$ cat src/rtl/pfetch_pkg.sv
// Shared types and default sizing for the prefetch unit.
package pfetch_pkg;

  localparam int unsigned AW_DEF    = 8;
  localparam int unsigned IW_DEF    = 8;
  localparam int unsigned DEPTH_DEF = 4;

  typedef enum logic {
    S_VEC = 1'b0,
    S_RUN = 1'b1
  } state_t;

endpackage

$ cat src/rtl/pfetch_fifo.sv
// Prefetch queue: power-of-two circular buffer with synchronous clear.
module pfetch_fifo
  import pfetch_pkg::*;
#(
  parameter int unsigned W     = AW_DEF + IW_DEF,
  parameter int unsigned DEPTH = DEPTH_DEF
) (
  input  logic                         clk,
  input  logic                         reset,
  input  logic                         i_push,
  input  logic                         i_pop,
  input  logic                         i_clear,
  input  logic [W-1:0]                 i_wdata,
  output logic [W-1:0]                 o_rdata,
  output logic                         o_full,
  output logic                         o_empty,
  output logic [$clog2(DEPTH+1)-1:0]   o_count
);

  localparam int unsigned PW = $clog2(DEPTH);
  localparam int unsigned CW = $clog2(DEPTH + 1);

  logic [W-1:0]  r_mem [DEPTH];
  logic [PW-1:0] r_wr;
  logic [PW-1:0] r_rd;
  logic [CW-1:0] r_count;
  logic          w_push;
  logic          w_pop;

  assign o_empty = (r_count == '0);
  assign o_full  = (r_count == CW'(DEPTH));
  assign o_count = r_count;
  assign w_pop   = i_pop & ~o_empty;
  assign w_push  = i_push & (~o_full | w_pop);
  // Empty queue reads as zero so the head is defined straight after reset.
  assign o_rdata = o_empty ? '0 : r_mem[r_rd];

  always_ff @(posedge clk) begin
    if (w_push && !i_clear) begin
      r_mem[r_wr] <= i_wdata;
    end
  end

  always_ff @(posedge clk) begin
    if (reset || i_clear) begin
      r_wr    <= '0;
      r_rd    <= '0;
      r_count <= '0;
    end else begin
      if (w_push) begin
        r_wr <= r_wr + 1'b1;
      end
      if (w_pop) begin
        r_rd <= r_rd + 1'b1;
      end
      case ({w_push, w_pop})
        2'b10:   r_count <= r_count + 1'b1;
        2'b01:   r_count <= r_count - 1'b1;
        default: r_count <= r_count;
      endcase
    end
  end

endmodule

$ cat src/rtl/pfetch_unit.sv
// Instruction prefetch: vector load, PC sequencing, redirect handling, queue to decode.
// Optional same-cycle empty-queue bypass to decode: define PFETCH_BYPASS_EN.
module pfetch_unit
  import pfetch_pkg::*;
#(
  parameter int unsigned AW    = AW_DEF,
  parameter int unsigned IW    = IW_DEF,
  parameter int unsigned DEPTH = DEPTH_DEF
) (
  input  logic                         clk,
  input  logic                         reset,
  input  logic                         stall_f,
  input  logic                         redirect_valid,
  input  logic [AW-1:0]                redirect_pc,
  output logic [AW-1:0]                imem_addr,
  input  logic [IW-1:0]                imem_rdata,
  output logic                         dec_valid,
  input  logic                         dec_ready,
  output logic [IW-1:0]                dec_instr,
  output logic [AW-1:0]                dec_pc,
  output logic [$clog2(DEPTH+1)-1:0]   occupancy
);

  state_t           r_state;
  logic [AW-1:0]    r_pc;
  logic             w_run;
  logic             w_redir;
  logic             w_pop;
  logic             w_fetch;
  logic             w_push;
  logic             w_empty;
  logic             w_full;
  logic [AW+IW-1:0] w_head;

  assign w_run     = (r_state == S_RUN);
  assign w_redir   = w_run & redirect_valid;
  assign w_pop     = w_run & ~w_redir & ~w_empty & dec_ready;
  assign w_fetch   = w_run & ~w_redir & ~stall_f & (~w_full | w_pop);
  assign imem_addr = w_run ? r_pc : '0;

`ifdef PFETCH_BYPASS_EN
  logic r_redir_d;
  logic w_bypass;

  // Bypass is held off the cycle after a redirect so decode sees one idle cycle.
  assign w_bypass  = w_fetch & w_empty & ~r_redir_d;
  assign w_push    = w_fetch & ~(w_bypass & dec_ready);
  assign dec_valid = ~w_empty | w_bypass;
  assign dec_instr = w_bypass ? imem_rdata : w_head[AW+IW-1:AW];
  assign dec_pc    = w_bypass ? r_pc : w_head[AW-1:0];

  always_ff @(posedge clk) begin
    if (reset) begin
      r_redir_d <= 1'b0;
    end else begin
      r_redir_d <= w_redir;
    end
  end
`else
  assign w_push    = w_fetch;
  assign dec_valid = ~w_empty;
  assign dec_instr = w_head[AW+IW-1:AW];
  assign dec_pc    = w_head[AW-1:0];
`endif

  pfetch_fifo #(
    .W     (AW + IW),
    .DEPTH (DEPTH)
  ) u_fifo (
    .clk     (clk),
    .reset   (reset),
    .i_push  (w_push),
    .i_pop   (w_pop),
    .i_clear (w_redir),
    .i_wdata ({imem_rdata, r_pc}),
    .o_rdata (w_head),
    .o_full  (w_full),
    .o_empty (w_empty),
    .o_count (occupancy)
  );

  always_ff @(posedge clk) begin
    if (reset) begin
      r_state <= S_VEC;
      r_pc    <= '0;
    end else begin
      case (r_state)
        S_VEC: begin
          r_pc    <= AW'(imem_rdata);
          r_state <= S_RUN;
        end
        default: begin
          if (w_redir) begin
            r_pc <= redirect_pc;
          end else if (w_fetch) begin
            r_pc <= r_pc + 1'b1;
          end
        end
      endcase
    end
  end

endmodule

$ cat config.mk
export PLATFORM = asap7
export DESIGN_NAME = pfetch_unit
export DESIGN_NICKNAME = d
export VERILOG_FILES = /design/src/rtl/pfetch_pkg.sv /design/src/rtl/pfetch_fifo.sv /design/src/rtl/pfetch_unit.sv
export SDC_FILE = /design/constraint.sdc
export NUM_CORES = 1
export LEC_CHECK = 0
export BUFFER_PORTS_ARGS = -buffer_cell BUFx3_ASAP7_75t_R
export CAP_MARGIN = 20
export CORE_MARGIN = 0.75
export CORE_UTILIZATION = 64
export CORNER = WC
export DETAILED_ROUTE_END_ITERATION = 7
export GPL_TIMING_DRIVEN = 1
export HOLD_SLACK_MARGIN = 15.0
export PLACE_DENSITY = 0.87
export SLEW_MARGIN = 20
export SYNTH_ARGS = -nofsm -noshare
export SYNTH_HDL_FRONTEND = slang
export SYNTH_HIERARCHICAL = 1
export SYNTH_MINIMUM_KEEP_SIZE = 0
export SYNTH_SLANG_ARGS = --single-unit
export TNS_END_PERCENT = 50
$ cat constraint.sdc
# times in ps, capacitances in fF
create_clock -name clk -period 1656 [get_ports clk]
set_clock_uncertainty 20 [all_clocks]
set_input_delay 82.8 -clock clk [delete_from_list [all_inputs] [get_ports clk]]
set_output_delay 82.8 -clock clk [all_outputs]
set_load 1 [all_outputs]
======== Word-level counts from Yosys, hierarchy flattened ========
Memory sizes are Yosys's and may differ from the RTL's. A register that Yosys moved wholly into a read port is not among the register bits.
Cells that the tools add are included.
cells by class
  shift-type cells ........................ 0
  bitwise logic cells ..................... 14
  multiplexer cells ....................... 11
  div/mod/pow operators ................... 0
  reduce and logical (&&, ||, !) cells .... 5
  equal/unequal tests ..................... 4
  add/subtract/negate cells ............... 5
  magnitude comparators ................... 0
  multipliers ............................. 0
operator list
  operator               count
  $mux W8                4
  $mux W16               1
  $add A8 B1 Y8 const B  1
  $and A1 B1 Y1          8
  $pmux W3 S2            1
  $add A2 B1 Y2 const B  2
  $mux W2                2
  $not A1 Y1             4
  $add A3 B1 Y3 const B  1
  $eq A3 B3 Y1 const B   1
  $logic_not A3 Y1       1
  $mux W1                3
  $ne A3 B1 Y1 const B   1
  $sub A3 B1 Y3 const B  1
  $eq A2 B1 Y1 const B   1
  $eq A2 B2 Y1 const B   1
  $or A1 B1 Y1           2
  $reduce_bool A2 Y1     1
  $logic_and A1 B1 Y1    1
  $logic_not A1 Y1       1
  $logic_or A1 B1 Y1     1
storage, ports and cells
  memories ................................ 1
  flip-flop bits (word level) ............. 16
  latch bits .............................. 0
  input port bits ......................... 21
  logic and storage cells ................. 45
  ROM bits ................................ 0
  RAM bits ................................ 64
memories
  memory        words  bits a word  read ports  clocked after memory_dff  wr ports  RTL line           RTL
  u_fifo.r_mem  4      16           1           1                         1         pfetch_fifo.sv:23  logic [W-1:0] r_mem [DEPTH];

======== Depth between registers and ports, before layout ========
Gate-level depths: netlist of run 1.
  word-level depth ........................ 11
  depth in mapped cells ................... 13

======== Cells and area by module ========
Netlist of run 1, hierarchy kept.
modules (own cells, without submodules)
  module       area each (µm²)  seq. area each (µm²)  instances  cells an instance
  pfetch_fifo  53.261           21.287                1          430
  pfetch_unit  10.775           2.624                 1          95

======== Least setup slack after synthesis of run 1 ========
OpenSTA, ideal clock, no wires.
  path type ............................... flip-flop to flip-flop
  start ................................... reg u_fifo.r_count[0] (netlist: u_fifo/o_count[0])
  end ..................................... mem u_fifo/r_mem[2][0] (netlist name)
  data arrival time ....................... 576.0 ps
  clock period less this slack ............ 624.1 ps
  stages on the path, launching flop included .. 13
  setup slack ............................. 1031.9 ps
  cell sequence ........................... DFFHQNx1 > AND2x4 > NAND2x2 > INVx2 > OA21x2 > OR3x1 > INVx1 > INVx1 > AOI211x1 > BUFx3 > BUFx6f > AND4x1 > AO21x2
on the way
  cells in the longest elaborated chain, start to end .. 10
  elaborated cells on any way between the ends .. 14
  those cells by class .................... eq/ne (1); mux (2); bitwise (9); reduce/logical (2)
RTL lines
  item                           RTL line           RTL
  start, declared                pfetch_fifo.sv:26  logic [CW-1:0] r_count;
  start signal, assigned         pfetch_fifo.sv:57  2'b10: r_count <= r_count + 1'b1;
  start signal, assigned         pfetch_fifo.sv:58  2'b01: r_count <= r_count - 1'b1;
  start signal, assigned         pfetch_fifo.sv:59  default: r_count <= r_count;
  $logic_not A3 Y1               pfetch_fifo.sv:30  assign o_empty = (r_count == '0);
  net w_empty                    pfetch_unit.sv:31  logic w_empty;
  $not A1 Y1                     pfetch_unit.sv:37  assign w_pop = w_run & ~w_redir & ~w_empty & dec_ready;
  $and A1 B1 Y1 (2 in a row)     pfetch_unit.sv:37
  $or A1 B1 Y1                   pfetch_unit.sv:38  assign w_fetch = w_run & ~w_redir & ~stall_f & (~w_full | w_pop);
  $and A1 B1 Y1                  pfetch_unit.sv:38
  net w_fetch                    pfetch_unit.sv:29  logic w_fetch;
  $and A1 B1 Y1                  pfetch_fifo.sv:34  assign w_push = i_push & (~o_full | w_pop);
  $logic_and A1 B1 Y1            pfetch_fifo.sv:39  if (w_push && !i_clear) begin
  $mux W1                        pfetch_fifo.sv:39
  $mux W1 (implied by the code)  pfetch_fifo.sv:40  r_mem[r_wr] <= i_wdata;
  end, declared                  pfetch_fifo.sv:23
The timed path passes the listed nets, and every way through them passes these cells.

======== Final worst setup path of run 1 ========
  start ................................... reg u_fifo.r_count[1] (netlist: u_fifo/o_count[1])
  end ..................................... mem u_fifo/r_mem[3][7] (netlist name)
Same word-level chain as after synthesis.

==> run_results.csv, run 1 <==
group,metric,value,unit
run_status,status,"complete, no violations",
critical_path,r2r_end,"u_fifo/r_mem[3][7]",
synthesis,ys_warn_count,33,
synthesis,synth_seq_area_share,37.3,%
power_and_ir_drop,powerDensity,1410,mW/mm^2
floorplanning,die-area,132,sq um
sta,fin_crit,792,ps
clock_tree,cts.sinks,82,
critical_path,path_max_fanout,18,
critical_path,path_cells,"AND2x4 > NAND2x2 > INVx2 > OA21x2 > OR3x1 > INVx1 > INVx1 > AOI211x1 > BUFx2 > BUFx6f > AND3x2 > OA21x2",
global_routing,grt_max_degree,50,
detailed_routing,drt-m2-wl,488,microns
detailed_routing,wl_m4,137,microns
synthesis,synth.largest_area_cell,"DFFHQNx1",
clock_tree,clkLatencyLatePin,100,ps
critical_path,crit_required,1713,ps
clock_tree,cts_root_buffer,"BUFx2",
synthesis,synthDistinctLibCells,37,
power_and_ir_drop,power.total,0.0993,mW
place,hpwl,835,microns
synthesis,ys_ff_latch,82,
global_routing,grt_pass1_wl,2.06,mm
finish,syn_to_final_growth,9.93,%
critical_path,startpoint,"u_fifo/o_count[1]",
flow_run,max-cap-violations,0,
min_path,min_path_type,"input port to flip-flop",
detailed_routing,viasPerCell,7.57,
floorplanning,rows,36,
synthesis,yosysTopAreaCellShare,37.3,%
sta,fin_tns_setup,0,ps
synthesis,ys_async_sr_fraction,0,%
global_routing,overflow,0,
synthesis,syn_area_per_cell,0.122,sq um
min_path,hold_depth,4,
clock_tree,cts_buffer_depth,2,
finish,finalNetCount,585,
synthesis,syn_nets,546,
detailed_routing,firstDrtPassIters,4,
clock_tree,path_clk_slew,63,ps
synthesis,netlist_area,64.0,sq um
synthesis,ys.flop_type,"DFFHQNx1",
finish,num_antenna_cells,0,
power_and_ir_drop,p_leak,976,nW
critical_path,slowest_delay,131,ps
detailed_routing,drt_iter0_markers,141,
critical_path,rr_startpoint,"u_fifo/o_count[1]",
sta,slew_violations,0,
floorplanning,pin_count,49,
critical_path,reg2reg_slack,864,ps
critical_path,r2r_cells,12,
detailed_routing,dr_total_vias,4854,
critical_path,path_class,"flip-flop to flip-flop",
detailed_routing,wl_m3,643,microns
sta,worstMarginPinSlew,239,ps
finish,fill_cells,495,
global_routing,grt_usage,11.7,%
detailed_routing,ant_nets,0,
detailed_routing,wl_per_cell,2.01,microns
power_and_ir_drop,ir_drop,0.660,mV
global_routing,grt_pass1_vias,4370,
floorplanning,initial_core_util,65.9,%
synthesis,synthTopCellsByArea,"DFFHQNx1 (37%), AND4x1 (7.8%), OA211x2 (6.9%)",
detailed_routing,drt-total-wl,1.29,mm
critical_path,crit_end,"u_fifo/r_mem[3][7]",
floorplanning,core_area,97.1,sq um
sta,fmax,1260,MHz
clock_tree,cts_setup_buffers,0,
critical_path,worst_setup_path_start_kind,"flip-flop",
sta,period_share,47.8,%
sta,setup_viol,0,
clock_tree,cts_buffers,9,
synthesis,syn_inst,525,
critical_path,critPathSlowestCell,"DFFHQNx1",
finish,post-route-util,72.5,%
floorplanning,die_x,11.5,microns
place,gp_congestion,0.552,
floorplanning,die_y,11.5,microns
clock_tree,cts_tree,"done",
sta,grt_setup_unrepaired,"false",
critical_path,setup.worst_path.end_class,"flip-flop",
finish,drive_gt1_share,40.1,%
clock_tree,htreeDepth,3,
detailed_routing,drc,0,
critical_path,critPathArrivalTime,848,ps
sta,finalHoldViolCount,0,
place,placement.io_buffers,48,
sta,slew_headroom,25.4,%
-- worst min path at each step --
stage	from	endpoint	slack, ps
finish	redirect_valid	r_pc[7]	31
global route	reset	r_pc[2]	24
CTS	imem_rdata[2]	u_fifo/r_mem[0][10]	16
detailed placement	u_fifo/r_mem[0][2]	u_fifo/r_mem[0][2]	62
global placement	u_fifo/r_mem[1][2]	u_fifo/r_mem[1][2]	59
floorplan	u_fifo/r_mem[1][2]	u_fifo/r_mem[1][2]	57
-- critical path: cells and delay by family (launching register included) --
kind                   cells  cell delay, ps
and+or+nand+nor            4             246
buffers and inverters      5             233
AOI/OAI and AO/OA          3             130
DFF                        1             131
-- logic make-up after synthesis --
logic type,Yosys count,share of synthesized area (%)
compound gates,158,27.0
simple gates,149,22.5
buf+inv,132,12.1
flops,82,37.3
xor+xnor,4,1.00
-- Yosys cell counts, drive strengths merged (2+ instances only) --
master and count:
AND2 7, AND3 7, AND4 50, AO21 57, AOI21 6, AOI211 4
AOI22 4, BUF 45, DFFHQN 82, INV 87, NAND2 39, NOR2 13
OA21 39, OA211 38, OAI21 5, OR2 2, OR3 9, OR4 21
XNOR2 3
-- power by group --
group          switching, mW  internal [mW]
logic                0.00693        0.00921
clock network         0.0157         0.0121
registers            0.00269         0.0517
-- metal layers --
| layer | GRT usage, % | part of all wire, % |
|---|---|---|
| M2 | 28.5 | 38 |
| M3 | 23.6 | 50 |
| M4 | 2.33 | 11 |
| M5 | 2.45 | 1.4 |
| M6 | 0 | 0 |
| M7 | 0 | 0 |
-- cells in the final DEF (no fill, tap or decap), types with 11 or more instances in the layout --
| master | count |
|---|---|
| AO21x2 | 33 |
| OA21x2 | 39 |
| OA211x2 | 38 |
| AND4x1 | 49 |
| BUFx2 | 31 |
| BUFx3 | 48 |
| INVx1 | 86 |
| NOR2x1 | 11 |
| AO21x1 | 24 |
| OR4x1 | 19 |
| NAND2x1 | 38 |
| DFFHQNx1 | 79 |
-- repair_timing --
action | in CTS | in global routing
gates resized for setup | 0 | 0
hold endpoints to repair | 8 | 19
hold buffers | 8 | 8
endpoints found under the setup margin | 0 | 0
-- area by class of cell --
| cell class | instances | area (sq um) | area share (%) |
|---|---|---|---|
| flip-flops and latches | 82 | 24.0 | 34.1 |
| clock inverters | 2 | 0.175 | 0.249 |
| inverters | 87 | 3.82 | 5.43 |
| clock buffers | 14 | 1.46 | 2.07 |
| repair buffers | 73 | 6.49 | 9.22 |
| multi-input cells | 311 | 32.4 | 46.0 |
| well taps | 72 | 2.10 | 2.98 |
-- through the flow --
stage	instances	setup WS, ps	area, sq um	hold WS, ps
after floorplan	525	1032	64.0	57.1
after global placement	605	845	66.8	58.8
after detailed placement	605	827	66.8	62.4
after CTS	629	813	69.1	16.2
after global routing	641	827	70.4	23.6
final	641	864	70.4	31.5
-- flip-flops by register name, indices dropped and copies added, names as in the netlist, named ones only --
| register | cells |
|---|---|
| r_pc | 8 |
| r_state | 1 |
| u_fifo/o_count | 3 |
| u_fifo/r_mem | 64 |
| u_fifo/r_rd | 2 |
| u_fifo/r_wr | 2 |
No activity file was read; power rests on OpenSTA's default activity.
==> run 2, diff against run 1 <==
- ABC_AREA: unset -> 1
- CORE_UTILIZATION: 64 -> 54
- PLACE_DENSITY: 0.87 -> 0.79
- clock period: 1656 -> 710 ps (I/O delays scaled with it)
==> run 2 against run 1 <==
Net effect:
- cell area is 3.1% higher
- clock power grew to 2.6 times the previous value
- total power grew to 2.6 times the previous value
- critical path type unchanged
- largest cell class unchanged
==> run_results.csv, run 2 <==
group,metric,value,unit
clock_tree,clkLatencyLatePin,93,ps
synthesis,syn_nets,533,
place,placed_cells,619,
global_routing,overflow,0,
critical_path,critPathSlowestCell,"DFFHQNx1",
min_path,min_path_type,"input port to flip-flop",
critical_path,crit_top_cell,"INVx1",
critical_path,critPathArrivalTime,733,ps
critical_path,cp_num_buf_inv,4,
sta,worstMarginPinSlew,230,ps
finish,largest_reg_flops,64,
sta,slew_headroom,28.1,%
place,placement.io_buffers,48,
finish,regMostFlops,"u_fifo/r_mem",
power_and_ir_drop,p_comb_share,21.3,%
sta,hold_slack,18.1,ps
detailed_routing,firstDrtPassIters,4,
clock_tree,cts_buffer_depth,2,
power_and_ir_drop,p_seq_share,51.2,%
synthesis,synth.largest_area_cell,"DFFHQNx1",
synthesis,yosysTopAreaCellShare,38.5,%
critical_path,setup.worst_path.end_class,"flip-flop",
synthesis,ys.flop_type,"DFFHQNx1",
sta,grt_setup_unrepaired,"false",
sta,finalHoldViolCount,0,
global_routing,grt_usage,10.3,%
synthesis,ys_async_sr_fraction,0,%
synthesis,synthTopCellsByArea,"DFFHQNx1 (38%), AO21x1 (14%), OAI21x1 (9.4%)",
synthesis,synth_seq_area_share,38.5,%
clock_tree,cts.sinks,82,
place,hpwl,788,microns
finish,fin_cells,690,
sta,setup_viol,0,
finish,finalNetCount,630,
synthesis,synthDistinctLibCells,26,
synthesis,synthTopCellsByCount,"AO21x1 (101), DFFHQNx1 (82), INVx1 (79), NOR2x1 (55), OAI21x1 (50)",
power_and_ir_drop,ir_drop,1.76,mV
detailed_routing,drc,0,
finish,drive_gt1_share,24.7,%
power_and_ir_drop,p_leak,913,nW
synthesis,yosysMostFrequentCell,"AO21x1",
power_and_ir_drop,switching_power,0.0719,mW
floorplanning,die_y,12.2,microns
power_and_ir_drop,internal_power,0.190,mW
detailed_routing,dr_total_vias,4490,
power_and_ir_drop,swShare,27.4,%
synthesis,syn_area_per_cell,0.121,sq um
synthesis,syn_inst,512,
finish,final-seq-area,23.9,sq um
global_routing,grt_pass1_wl,2.00,mm
clock_tree,path_clk_slew,37,ps
floorplanning,pin_count,49,
finish,mostFrequentLayoutCells,"AO21x1 (101), DFFHQNx1 (82), INVx1 (79)",
floorplanning,rows,39,
finish,final_common_cell,"AO21x1",
sta,fmax,1510,MHz
power_and_ir_drop,pwr-share-clk,27.5,%
run_status,status,"complete, no violations",
sta,fin_tns_setup,0,ps
detailed_routing,ant_nets,0,
flow_run,max-cap-violations,0,
global_routing,grt_pass1_vias,4435,
critical_path,slowest_delay,116,ps
power_and_ir_drop,powerDensity,3620,mW/mm^2
finish,num_antenna_cells,0,
synthesis,ys_ff_latch,82,
critical_path,cpLargestDelayFamily,"simple AND/OR/NAND/NOR gates",
critical_path,path_max_fanout,32,
floorplanning,die_x,12.2,microns
floorplanning,core_area,113,sq um
finish,fill_cells,588,
synthesis,netlist_area,62.2,sq um
finish,multi_input_area,32.0,sq um
detailed_routing,drt_iter0_markers,70,
floorplanning,initial_core_util,55.2,%
critical_path,worst_setup_path_start_kind,"flip-flop",
clock_tree,cts_root_buffer,"BUFx4",
finish,syn_to_final_growth,16.7,%
critical_path,path_class,"flip-flop to flip-flop",
detailed_routing,viasPerCell,6.51,
clock_tree,cts_tree,"done",
sta,fin_crit,662,ps
detailed_routing,drt-total-wl,1.20,mm
floorplanning,die-area,150,sq um
global_routing,grt_max_degree,33,
clock_tree,cts_buffers,9,
synthesis,ys_warn_count,33,
critical_path,path_cells,"NAND2x2 > NOR2x2 > NOR2x1 > AOI21x1 > INVx1 > NAND2x1 > INVx1 > INVx1 > AOI21x1 > NAND2x2 > NOR2x2 > NOR2x1 > AO21x1 > BUFx2",
clock_tree,htreeDepth,3,
detailed_routing,wl_per_cell,1.73,microns
critical_path,crit_required,780,ps
sta,period_share,93.3,%
place,gp_congestion,0.542,
clock_tree,post_cts_resized,0,
sta,slew_violations,0,
run 2: final timing paths:
kind | start | to | slack (ps) | cells after the start
min reg2reg | u_fifo/r_mem[3][13] | u_fifo/r_mem[3][13] | 82 | 3
max | u_fifo/o_count[1] | u_fifo/r_mem[2][12] | 48 | 14
min | stall_f | r_pc[7] | 18 | 6
max reg2reg | u_fifo/o_count[1] | u_fifo/r_mem[2][12] | 48 | 14
run 2: cell type report:
| class | instances | share of cell area [%] |
|---|---|---|
| Tap cell | 78 | 3.13 |
| Sequential cell | 82 | 33.0 |
| Multi-Input combinational cell | 322 | 44.1 |
| Clock buffer | 11 | 2.15 |
| Clock inverter | 3 | 0.342 |
| Inverter | 81 | 4.96 |
| Timing Repair Buffer | 113 | 12.4 |
run 2: layer usage:
| layer | track usage (%) | wire [microns] | up-vias |
|---|---|---|---|
| M4 | 2.25 | 101 | 41 |
| M2 | 22.8 | 448 | 2380 |
| M5 | 2.74 | 30 | 0 |
| M3 | 22.0 | 616 | 226 |
| M1 | - | - | 1843 |
| M6 | 0 | 0 | 0 |
| M7 | 0 | 0 | - |
run 2: cells by family (layout without fill, tap and decap cells):
| logic type | after synthesis | in the layout | synth area share (%) |
|---|---|---|---|
| AOI/OAI and AO/OA | 201 | 201 | 33.1 |
| DFF | 82 | 82 | 38.5 |
| buffers and inverters | 108 | 208 | 10.1 |
| and+or+nand+nor | 118 | 118 | 17.5 |
| xor gates and xnor gates | 3 | 3 | 0.774 |
run 2: repair_timing:
item | in CTS | in global routing
hold endpoints to repair | 49 | 0
hold buffers | 57 | 0
setup buffers | 0 | 0
run 2: metrics by stage:
| step | util [%] | power (mW) | cell area (sq um) | worst slack (ps) |
|---|---|---|---|---|
| finish | 64.5 | 0.263 | 72.6 | 47.7 |
| CTS | 64.5 | 0.263 | 72.6 | 50.5 |
| global route | 64.5 | 0.270 | 72.6 | 7.75 |
| floorplan | - | 0.180 | 62.2 | 51.8 |
| detailed placement | 59.2 | 0.190 | 66.6 | 82.1 |
| global placement | 59.2 | 0.189 | 66.6 | 94.8 |
run 2: worst reg2reg max path: stages, from the launching register on:
cell      delay [ps]
DFFHQNx1         116
NAND2x2           52
NOR2x2            25
NOR2x1            24
AOI21x1           21
INVx1             23
NAND2x1           24
INVx1             26
INVx1             26
AOI21x1           42
NAND2x2           32
NOR2x2           108
NOR2x1            51
AO21x1            40
BUFx2             30
run 2: power by group through the flow:
stage | clock [mW] | sequential [mW] | combinational [mW]
2_1_floorplan | 0 | 0.138 | 0.0424
3_3_place_gp | 0 | 0.139 | 0.0502
3_5_place_dp | 0 | 0.139 | 0.0510
4_1_cts | 0.0725 | 0.134 | 0.0561
5_1_grt | 0.0755 | 0.135 | 0.0592
6_report | 0.0723 | 0.134 | 0.0561
==> run 3, diff against run 2 <==
- REMOVE_ABC_BUFFERS: unset -> 1
==> run 3 against run 2 <==
Net effect:
- setup slack got worse by 4.4 ps
- maximum frequency down 0.66%
- sequential share of layout area up 0.10 points
- wire length down 1.7%
- total power shrank 2.9%
- first-iteration DRC count shrank 5.7%
- global-route usage shrank 0.17 points
- largest cell class unchanged
- highest routed layer unchanged
==> run_results.csv, run 3 (synthesis results as in run 2) <==
group,metric,value,unit
detailed_routing,drt_iter0_markers,66,
place,dpl_cell_area,66.6,sq um
clock_tree,path_clk_slew,36,ps
finish,syn_to_final_growth,16.4,%
place,gp_congestion,0.574,
detailed_routing,ant_nets,0,
sta,setup_viol,0,
finish,finalNetCount,630,
finish,stdcell_area,72.3,sq um
sta,worstMarginPinSlew,234,ps
critical_path,cpLargestDelayFamily,"simple AND/OR/NAND/NOR gates",
detailed_routing,wl_per_cell,1.70,microns
global_routing,grt_pass1_vias,4518,
critical_path,crit_top_cell,"INVx1",
critical_path,crit_end,"u_fifo/r_mem[1][10]",
clock_tree,cts_root_buffer,"BUFx4",
detailed_routing,drt-total-wl,1.18,mm
critical_path,critPathArrivalTime,735,ps
clock_tree,cts_tree,"done",
run_status,status,"complete, no violations",
place,placement.io_buffers,48,
detailed_routing,dr_total_vias,4535,
floorplanning,pin_count,49,
power_and_ir_drop,p_leak,906,nW
critical_path,worst-path-stages,14,
detailed_routing,viasPerCell,6.56,
finish,drive_gt1_share,24.8,%
critical_path,path_max_fanout,32,
sta,fin_crit,667,ps
finish,largest_reg_flops,64,
detailed_routing,drc,0,
critical_path,slowest_delay,117,ps
power_and_ir_drop,powerDensity,3530,mW/mm^2
sta,grt_setup_unrepaired,"false",
critical_path,r2r_end,"u_fifo/r_mem[1][10]",
clock_tree,htreeDepth,3,
global_routing,grt_usage,10.1,%
critical_path,cp_num_buf_inv,4,
floorplanning,die_y,12.2,microns
place,hpwl,776,microns
clock_tree,cts_setup_buffers,0,
global_routing,grt_pass1_wl,1.98,mm
critical_path,path_class,"flip-flop to flip-flop",
sta,slew_headroom,26.8,%
critical_path,reg2reg_slack,43,ps
clock_tree,cts.sinks,82,
sta,period_share,93.9,%
critical_path,crit_required,778,ps
detailed_routing,drt-m2-wl,443,microns
floorplanning,initial_core_util,55.2,%
global_routing,grt_max_degree,33,
detailed_routing,wl_m3,604,microns
finish,num_antenna_cells,0,
finish,final_common_cell,"AO21x1",
critical_path,startpoint,"u_fifo/o_count[1]",
detailed_routing,wl_m4,91,microns
critical_path,r2r_cells,14,
clock_tree,cts_buffer_depth,2,
detailed_routing,firstDrtPassIters,3,
floorplanning,rows,39,
finish,mostFrequentLayoutCells,"AO21x1 (101), DFFHQNx1 (82), INVx1 (79)",
clock_tree,clkLatencyLatePin,92,ps
power_and_ir_drop,power.total,0.255,mW
critical_path,path_cells,"NAND2x2 > NOR2x2 > NOR2x1 > AOI21x1 > INVx1 > NAND2x1 > INVx1 > INVx1 > AOI21x1 > NAND2x2 > NOR2x2 > NOR2x1 > AO21x1 > BUFx2",
sta,finalHoldViolCount,0,
floorplanning,core_area,113,sq um
global_routing,overflow,0,
clock_tree,post_cts_resized,0,
floorplanning,die-area,150,sq um
critical_path,critPathSlowestCell,"DFFHQNx1",
sta,slew_violations,0,
clock_tree,cts_buffers,9,
critical_path,rr_startpoint,"u_fifo/o_count[1]",
finish,fill_cells,586,
floorplanning,die_x,12.2,microns
critical_path,setup.worst_path.end_class,"flip-flop",
min_path,min_path_type,"input port to flip-flop",
finish,regMostFlops,"u_fifo/r_mem",
power_and_ir_drop,ir_drop,1.56,mV
sta,fmax,1500,MHz
flow_run,max-cap-violations,0,
critical_path,worst_setup_path_start_kind,"flip-flop",
## run 3: where the power goes
part / total (mW) / switching [mW] / internal (mW)
Sequential: 0.135 / 0.00838 / 0.126
Combinational: 0.0560 / 0.0264 / 0.0289
Clock: 0.0645 / 0.0345 / 0.0300
Total: 0.255 / 0.0693 / 0.185
## run 3: per-stage QoR
step / hold slack, ps / utilization [%] / worst slack [ps] / setup TNS, ps / std cells
after global placement: 48.5 / 59.1 / 97.1 / 0 / 619
after floorplan: 16.2 / - / -77.1 / -2466 / 485
after CTS: 18.3 / 64.3 / 51.6 / 0 / 691
after detailed placement: 48.2 / 59.1 / 82.7 / 0 / 619
final: 20.7 / 64.3 / 43.2 / 0 / 691
after global routing: 20.3 / 64.3 / 21.8 / 0 / 691
## run 3: area by class of cell
class	count	area [sq um]	area share, %
Sequential cell	82	23.9	33.1
Tap cell	78	2.27	3.14
Timing Repair Buffer	113	8.97	12.4
Multi-Input combinational cell	322	32.0	44.2
Clock inverter	1	0.0729	0.101
Inverter	81	3.60	4.98
Clock buffer	14	1.55	2.14
## run 3: how the worst min path moves through the flow
stage / start / endpoint / depth (start not counted)
after floorplan: reset / r_state / 1
after global placement: reset / r_state / 2
after detailed placement: reset / r_state / 2
after CTS: reset / r_pc[0] / 6
after global routing: reset / r_pc[5] / 6
final: reset / r_pc[5] / 6
## run 3: worst min-delay path, delay by kind of cell
kind	cells	cell delay [ps]
AOI/OAI and AO/OA	2	27
buffers and inverters	4	93
## run 3: what timing repair did
item / CTS / global route
setup endpoints to repair: 0 / 0
hold endpoints to repair: 50 / 0
hold buffers: 57 / 0
## run 3: metal layers
metal / up-vias / track usage, % / share of wire [%]
M5: 0 / 3.46 / 3.2
M6: 0 / 0 / 0
M7: - / 0 / 0
M2: 2413 / 22.1 / 38
M1: 1844 / - / -
M3: 232 / 21.5 / 51
M4: 46 / 2.03 / 7.7
